### src/rtl/pipe_pkg.sv
// Shared pipeline-control definitions: hazard FSM state encodings and the
// control word handed to the pipeline registers.
package pipe_pkg;

    // Encoding 3 is unused; the FSM steps out of it to RUN on the next edge.
    typedef enum logic [1:0] {
        RUN      = 2'd0,
        DIV_WAIT = 2'd1,
        FLUSH    = 2'd2,
        RSVD     = 2'd3
    } pipe_state_t;

    localparam int DIV_CNT_W = 6;

    // NOP-insertion contract with the datapath:
    //   stall_if_id : PC and IF/ID hold their contents
    //   bubble_ex   : ID/EX loads an all-zero control word (a NOP)
    //   flush_all   : IF/ID, ID/EX and EX/MEM load NOPs
    typedef struct packed {
        logic stall_if_id;
        logic bubble_ex;
        logic flush_all;
    } pipe_ctl_t;

    localparam pipe_ctl_t CTL_NONE = '0;

endpackage

### src/rtl/hazard_cmp.sv
// Source/destination register comparator: does the instruction in ID read
// the register that a later stage is about to write?
module hazard_cmp (
    input  logic [4:0] rs,
    input  logic [4:0] rt,
    input  logic       use_rs,
    input  logic       use_rt,
    input  logic [4:0] dest,
    output logic       hit
);

    // r0 is never a real dependency.
    assign hit = (dest != 5'd0) &
                 ((use_rs & (rs == dest)) | (use_rt & (rt == dest)));

endmodule

### src/rtl/pipe_hazard_ctrl.sv
// Pipeline hazard controller: load-use and branch-operand stalls, multi-cycle
// divide hold with a watchdog, and exception/eret flush.
//
//   state    | meaning
//   ---------+------------------------------------------------------------
//   RUN      | normal issue; stall/bubble only on load-use or branch hazard
//   DIV_WAIT | divider busy; front end held, EX keeps the divide
//   FLUSH    | one-cycle flush of IF/ID, ID/EX, EX/MEM after sweap
//   RSVD     | unused encoding; returns to RUN
module pipe_hazard_ctrl
    import pipe_pkg::*;
#(
    parameter int CNT_W   = 16,
    parameter int DIV_MAX = 40
) (
    input  logic             clk,
    input  logic             resetn,
    input  logic [4:0]       id_rs,
    input  logic [4:0]       id_rt,
    input  logic             id_use_rs,
    input  logic             id_use_rt,
    input  logic             id_is_br,
    input  logic [4:0]       ex_dest,
    input  logic             ex_regwrite,
    input  logic             ex_memread,
    input  logic [4:0]       mem_dest,
    input  logic             mem_memread,
    input  logic             div_start,
    input  logic             div_complete,
    input  logic             sweap,
    output logic             stall_if_id,
    output logic             bubble_ex,
    output logic             flush_all,
    output logic             div_timeout,
    output logic [1:0]       state_o,
    output logic [CNT_W-1:0] stall_cnt
);

    localparam logic [DIV_CNT_W-1:0] DIV_LAST = DIV_CNT_W'(DIV_MAX - 1);

    pipe_state_t          state;
    logic [DIV_CNT_W-1:0] div_cnt;
    logic                 hit_ex;
    logic                 hit_mem;
    logic                 load_use;
    logic                 br_haz;
    logic                 hazard;
    pipe_ctl_t            ctl;

    hazard_cmp u_cmp_ex (
        .rs     (id_rs),
        .rt     (id_rt),
        .use_rs (id_use_rs),
        .use_rt (id_use_rt),
        .dest   (ex_dest),
        .hit    (hit_ex)
    );

    hazard_cmp u_cmp_mem (
        .rs     (id_rs),
        .rt     (id_rt),
        .use_rs (id_use_rs),
        .use_rt (id_use_rt),
        .dest   (mem_dest),
        .hit    (hit_mem)
    );

    assign load_use = ex_memread & hit_ex;
    // A branch resolved in ID needs its operand now: an ALU result still in
    // EX, or load data still in MEM, are both too late to forward.
    assign br_haz   = id_is_br & ((ex_regwrite & hit_ex) | (mem_memread & hit_mem));
    assign hazard   = load_use | br_haz;

    // Control word from current state and this cycle's hazards; sweap wins.
    always_comb begin
        ctl = CTL_NONE;
        if (resetn) begin
            if (sweap) begin
                ctl.flush_all = 1'b1;
            end else begin
                case (state)
                    RUN: begin
                        ctl.stall_if_id = hazard;
                        ctl.bubble_ex   = hazard;
                    end
                    DIV_WAIT: ctl.stall_if_id = 1'b1;
                    FLUSH:    ctl.flush_all   = 1'b1;
                    default:  ctl = CTL_NONE;
                endcase
            end
        end
    end

    assign stall_if_id = ctl.stall_if_id;
    assign bubble_ex   = ctl.bubble_ex;
    assign flush_all   = ctl.flush_all;
    assign state_o     = state;

    // FSM, divide watchdog, sticky timeout flag and saturating stall counter.
    always_ff @(posedge clk) begin
        if (!resetn) begin
            state       <= RUN;
            div_cnt     <= '0;
            div_timeout <= 1'b0;
            stall_cnt   <= '0;
        end else begin
            if (ctl.stall_if_id && (stall_cnt != '1)) begin
                stall_cnt <= stall_cnt + CNT_W'(1);
            end
            if (sweap) begin
                state <= FLUSH;
            end else begin
                case (state)
                    RUN: begin
                        if (div_start) begin
                            state   <= DIV_WAIT;
                            div_cnt <= '0;
                        end
                    end
                    DIV_WAIT: begin
                        div_cnt <= div_cnt + DIV_CNT_W'(1);
                        if (div_complete) begin
                            state <= RUN;
                        end else if (div_cnt == DIV_LAST) begin
                            state       <= RUN;
                            div_timeout <= 1'b1;
                        end
                    end
                    default: state <= RUN;
                endcase
            end
        end
    end

endmodule
### config.mk
export PLATFORM = ihp-sg13g2
export DESIGN_NAME = pipe_hazard_ctrl
export DESIGN_NICKNAME = d
export VERILOG_FILES = /design/src/rtl/pipe_pkg.sv /design/src/rtl/hazard_cmp.sv /design/src/rtl/pipe_hazard_ctrl.sv
export SDC_FILE = /design/constraint.sdc
export NUM_CORES = 1
export LEC_CHECK = 0
export BUFFER_PORTS_ARGS = -buffer_cell sg13g2_buf_2
export CAP_MARGIN = 20
export CORE_MARGIN = 20
export CORE_UTILIZATION = 40
export DETAILED_ROUTE_END_ITERATION = 16
export PLACE_DENSITY = 0.76
export SETUP_SLACK_MARGIN = 0.2
export SYNTH_ARGS = -nofsm -noshare
export SYNTH_HDL_FRONTEND = slang
export SYNTH_SLANG_ARGS = --single-unit
### constraint.sdc
create_clock -name clk -period 1.45 [get_ports clk]
set_input_delay 0.29 -clock clk [delete_from_list [all_inputs] [get_ports clk]]
set_output_delay 0.29 -clock clk [all_outputs]
set_load 0.1 [all_outputs]
==> results by group <==
CTS
  • Clock buffer count from CTS: 5
  • CTS Root Buffer Type: sg13g2_buf_4
  • H-Tree Level Count: 2
  • Clock Sink Count: 25
  • TritonCTS clock tree: built
  • CTS clock-pin slew for the worst setup and hold paths: 0.05 ns
  • Buffers from clock root to sink, at most: 2
  • Clock latency on the worst-skew pair: 0.20 ns

Synth
  • Yosys top cell by area: sg13g2_dfrbpq_1
  • Mapped Cells: 189
  • Netlist Area Pre-Place: 2950 um2
  • Post-synth cell types: 34
  • Flip-flop and latch count after synthesis: 25
  • Fraction of post-synthesis cell area in the top cell type by area: 0.416
  • Top_reg_cell synth: sg13g2_dfrbpq_1
  • Avg Synthesized Cell Area: 15.6 um2
  • Synth area leaders: sg13g2_dfrbpq_1 42%, sg13g2_xor2_1 9.4%, sg13g2_o21ai_1 4.3%
  • Register area share after synthesis: 0.416
  • YS warnings: 1

GRT
  • Largest net degree at the start of global routing: 9
  • Antenna violations before repair: 0
  • Global route total overflow: 0
  • Via count of the first global-routing pass: 1819
  • Tot GR Track Use: 0.0629
  • Wire length of the first global-routing pass: 11200 um

Layout
  • Cell area after layout: 4490 um2
  • Most frequent standard cell in the layout excluding fill and tap cells: sg13g2_buf_2
  • Layout Area Growth over Synthesis: 52.5%
  • Top library cells by usage in the layout, fill and taps aside: 49 x sg13g2_buf_2, 37 x sg13g2_buf_1, 25 x sg13g2_tiehi, 19 x sg13g2_xor2_1, 14 x sg13g2_o21ai_1
  • Fill cells: 338
  • Final nets: 347
  • Share of cells above drive strength 1: 0.350
  • Number of diodes added for antenna fixing: 0

Placed design
  • Final GP Congestion: 0.576
  • Area after DPL: 3950 um2
  • Detailed placement HPWL: 5560 um
  • Number of input and output port buffers inserted: 52
  • Pre-CTS setup slack: -0.178 ns

STA
  • Final critical-path share of the clock period: 1.03
  • Hold Violations, Final: 0
  • Worst relative slew slack: 0.899
  • Final sum of negative setup slack: -0.0978 ns
  • Final slew viol count: 0
  • Tightest hold margin: 0.290 ns
  • Clock Skews: 0.00299 ns
  • RSZ-0062 raised after global routing: true
  • Fmax: 0.673 GHz
  • Minimum period implied by the final worst setup slack: 1.49 ns
  • Tightest Pin Transition: 0.253 ns
  • Fin worst setup slack: -0.0369 ns
  • Setup-failing EPs final: 4
  • Pins over their fanout limit: 0

Critical path
  • Startpoint of the most critical register-to-register path: stall_cnt[12]
  • Peak fanout along the critical path: 2
  • Category of the critical setup timing path: in -> out
  • FF-to-FF End: stall_cnt[3]
  • Crit path capture: bubble_ex
  • Critical path data required time: 1.16 ns
  • Critical Path Sink Type: output pin
  • Data arrival time of the critical path: 1.20 ns
  • Setup slack, reg-to-reg: 0.08 ns
  • Cell depth of the worst flop-to-flop path: 7
  • Worst setup path startpoint: id_rs[4]
  • Startpoint Class: input pin

Hold path
  • Kind of path behind the tightest hold check: in -> reg
  • Hold path startpoint: resetn

Floorplanning
  • Boundary pin count: 53
  • Starting density of the core: 0.434
  • Total number of tap cells: 0
  • Die area: 15800 um2
  • Std-Cell Rows: 21
  • Die Width: 126 um
  • Core Area: 6780 um2
  • Y dimension of the die: 126 um

Detailed routing
  • Detailed-routing wirelength on Metal2: 3740 um
  • Post-DRT Antenna Nets: 0
  • Overall via count from detail_route: 1757
  • DRC Markers: 0
  • Amount of wire on Metal4 after detailed routing: 179 um
  • Number of design-rule violations left by the first detailed-router iteration: 46
  • Wire length per cell: 22.8 um
  • Vias/cell: 5.54
  • Detailed-route wire length: 7240 um
  • 1st-pass router iterations: 4
  • DR WL Metal3: 3320 um

Pwr
  • Peak supply drop: 0.00436 V
  • Power density over the cells: 317 nW/um2
  • Static leakage power: 175 nW
  • Total power draw: 1.42 mW

Outcome
  • Result of the run: finished, violations left
  • Failing checks: setup timing

Flow run
  • Count of maximum capacitance violations: 0
-- Yosys cell counts, types with 2 or more instances --
| master | instances |
|---|---|
| sg13g2_and4_1 | 4 |
| sg13g2_or3_1 | 4 |
| sg13g2_nor2b_1 | 2 |
| sg13g2_and4_2 | 2 |
| sg13g2_and3_1 | 2 |
| sg13g2_inv_1 | 9 |
| sg13g2_nand3_1 | 8 |
| sg13g2_or3_2 | 4 |
| sg13g2_nor2_1 | 15 |
| sg13g2_or2_1 | 2 |
| sg13g2_nand4_1 | 8 |
| sg13g2_nor3_1 | 4 |
| sg13g2_nor4_1 | 8 |
| sg13g2_o21ai_1 | 14 |
| sg13g2_xnor2_1 | 6 |
| sg13g2_a221oi_1 | 2 |
| sg13g2_nand2_1 | 11 |
| sg13g2_xor2_1 | 19 |
| sg13g2_dfrbpq_1 | 25 |
| sg13g2_a21oi_1 | 12 |
| sg13g2_and2_1 | 10 |
| sg13g2_mux2_1 | 4 |
| sg13g2_nand2b_1 | 3 |
-- cell type report --
cell class / instances / area (um2) / area share
multi-input combinational: 149 / 1760 / 0.391
sequential: 25 / 1250 / 0.277
timing repair buffer: 99 / 1150 / 0.256
tie: 25 / 181 / 0.0404
clock buffer: 5 / 72.6 / 0.0162
inverter: 11 / 67.1 / 0.0149
clock inverter: 3 / 16.3 / 0.00363
-- worst max-delay path, stage by stage --
cell and delay (ns):
sg13g2_buf_16 0.06, sg13g2_buf_1 0.07, sg13g2_xor2_1 0.11, sg13g2_nor4_2 0.16
sg13g2_a22oi_1 0.15, sg13g2_nor2_2 0.10, sg13g2_buf_1 0.08, sg13g2_or2_2 0.10
sg13g2_buf_16 0.09
-- routing by layer --
metal / share of wire / vias to the layer above / GRT usage
Metal5: 0 / - / 0
Metal4: 0.025 / 0 / 0
Metal3: 0.46 / 40 / 0.103
Metal2: 0.52 / 799 / 0.155
Metal1: - / 918 / -
-- worst min path at each step --
stage                     depth (start not counted)            end  slack (ns)
after global placement                            2  stall_cnt[10]        0.30
final                                             3    div_timeout        0.29
after global routing                              2     state_o[1]        0.29
after detailed placement                          2  stall_cnt[10]        0.32
after floorplan                                   2     div_cnt[0]        0.29
after CTS                                         3    div_timeout        0.29
-- sequential cells by signal, summed over array words and instances (netlist names) --
signal,flops
div_timeout,1
stall_cnt,16
state_o,2
div_cnt,6
-- timing repair --
| action | 4_1_cts | 5_1_grt |
|---|---|---|
| hold buffers | 0 | 0 |
| gates resized for setup | 29 | 11 |
| pin swaps | 18 | 13 |
| setup buffers | 9 | 1 |
| setup endpoints to repair | 18 | 19 |
| cloned | 0 | 0 |
-- power breakdown --
| group | switching (mW) | total [mW] | internal [mW] |
|---|---|---|---|
| clock network | 0.159 | 0.293 | 0.134 |
| logic | 0.0970 | 0.192 | 0.0950 |
| registers | 0.00398 | 0.940 | 0.936 |
-- through the flow --
step                 util  instances
detailed placement  0.582        299
floorplan               -        213
finish              0.662        317
CTS                 0.644        316
global placement    0.582        299
global route        0.662        317
-- kinds of logic after synthesis --
| group | count (synthesis) | share of synthesized area |
|---|---|---|
| AOI/OAI and AO/OA | 31 | 0.103 |
| xor gates and xnor gates | 25 | 0.123 |
| buffers and inverters | 14 | 0.0333 |
| DFF | 25 | 0.416 |
| muxes | 4 | 0.0246 |
| other | 1 | 0.00246 |
| and+or+nand+nor | 89 | 0.298 |
(Power assumes the default switching activity.)
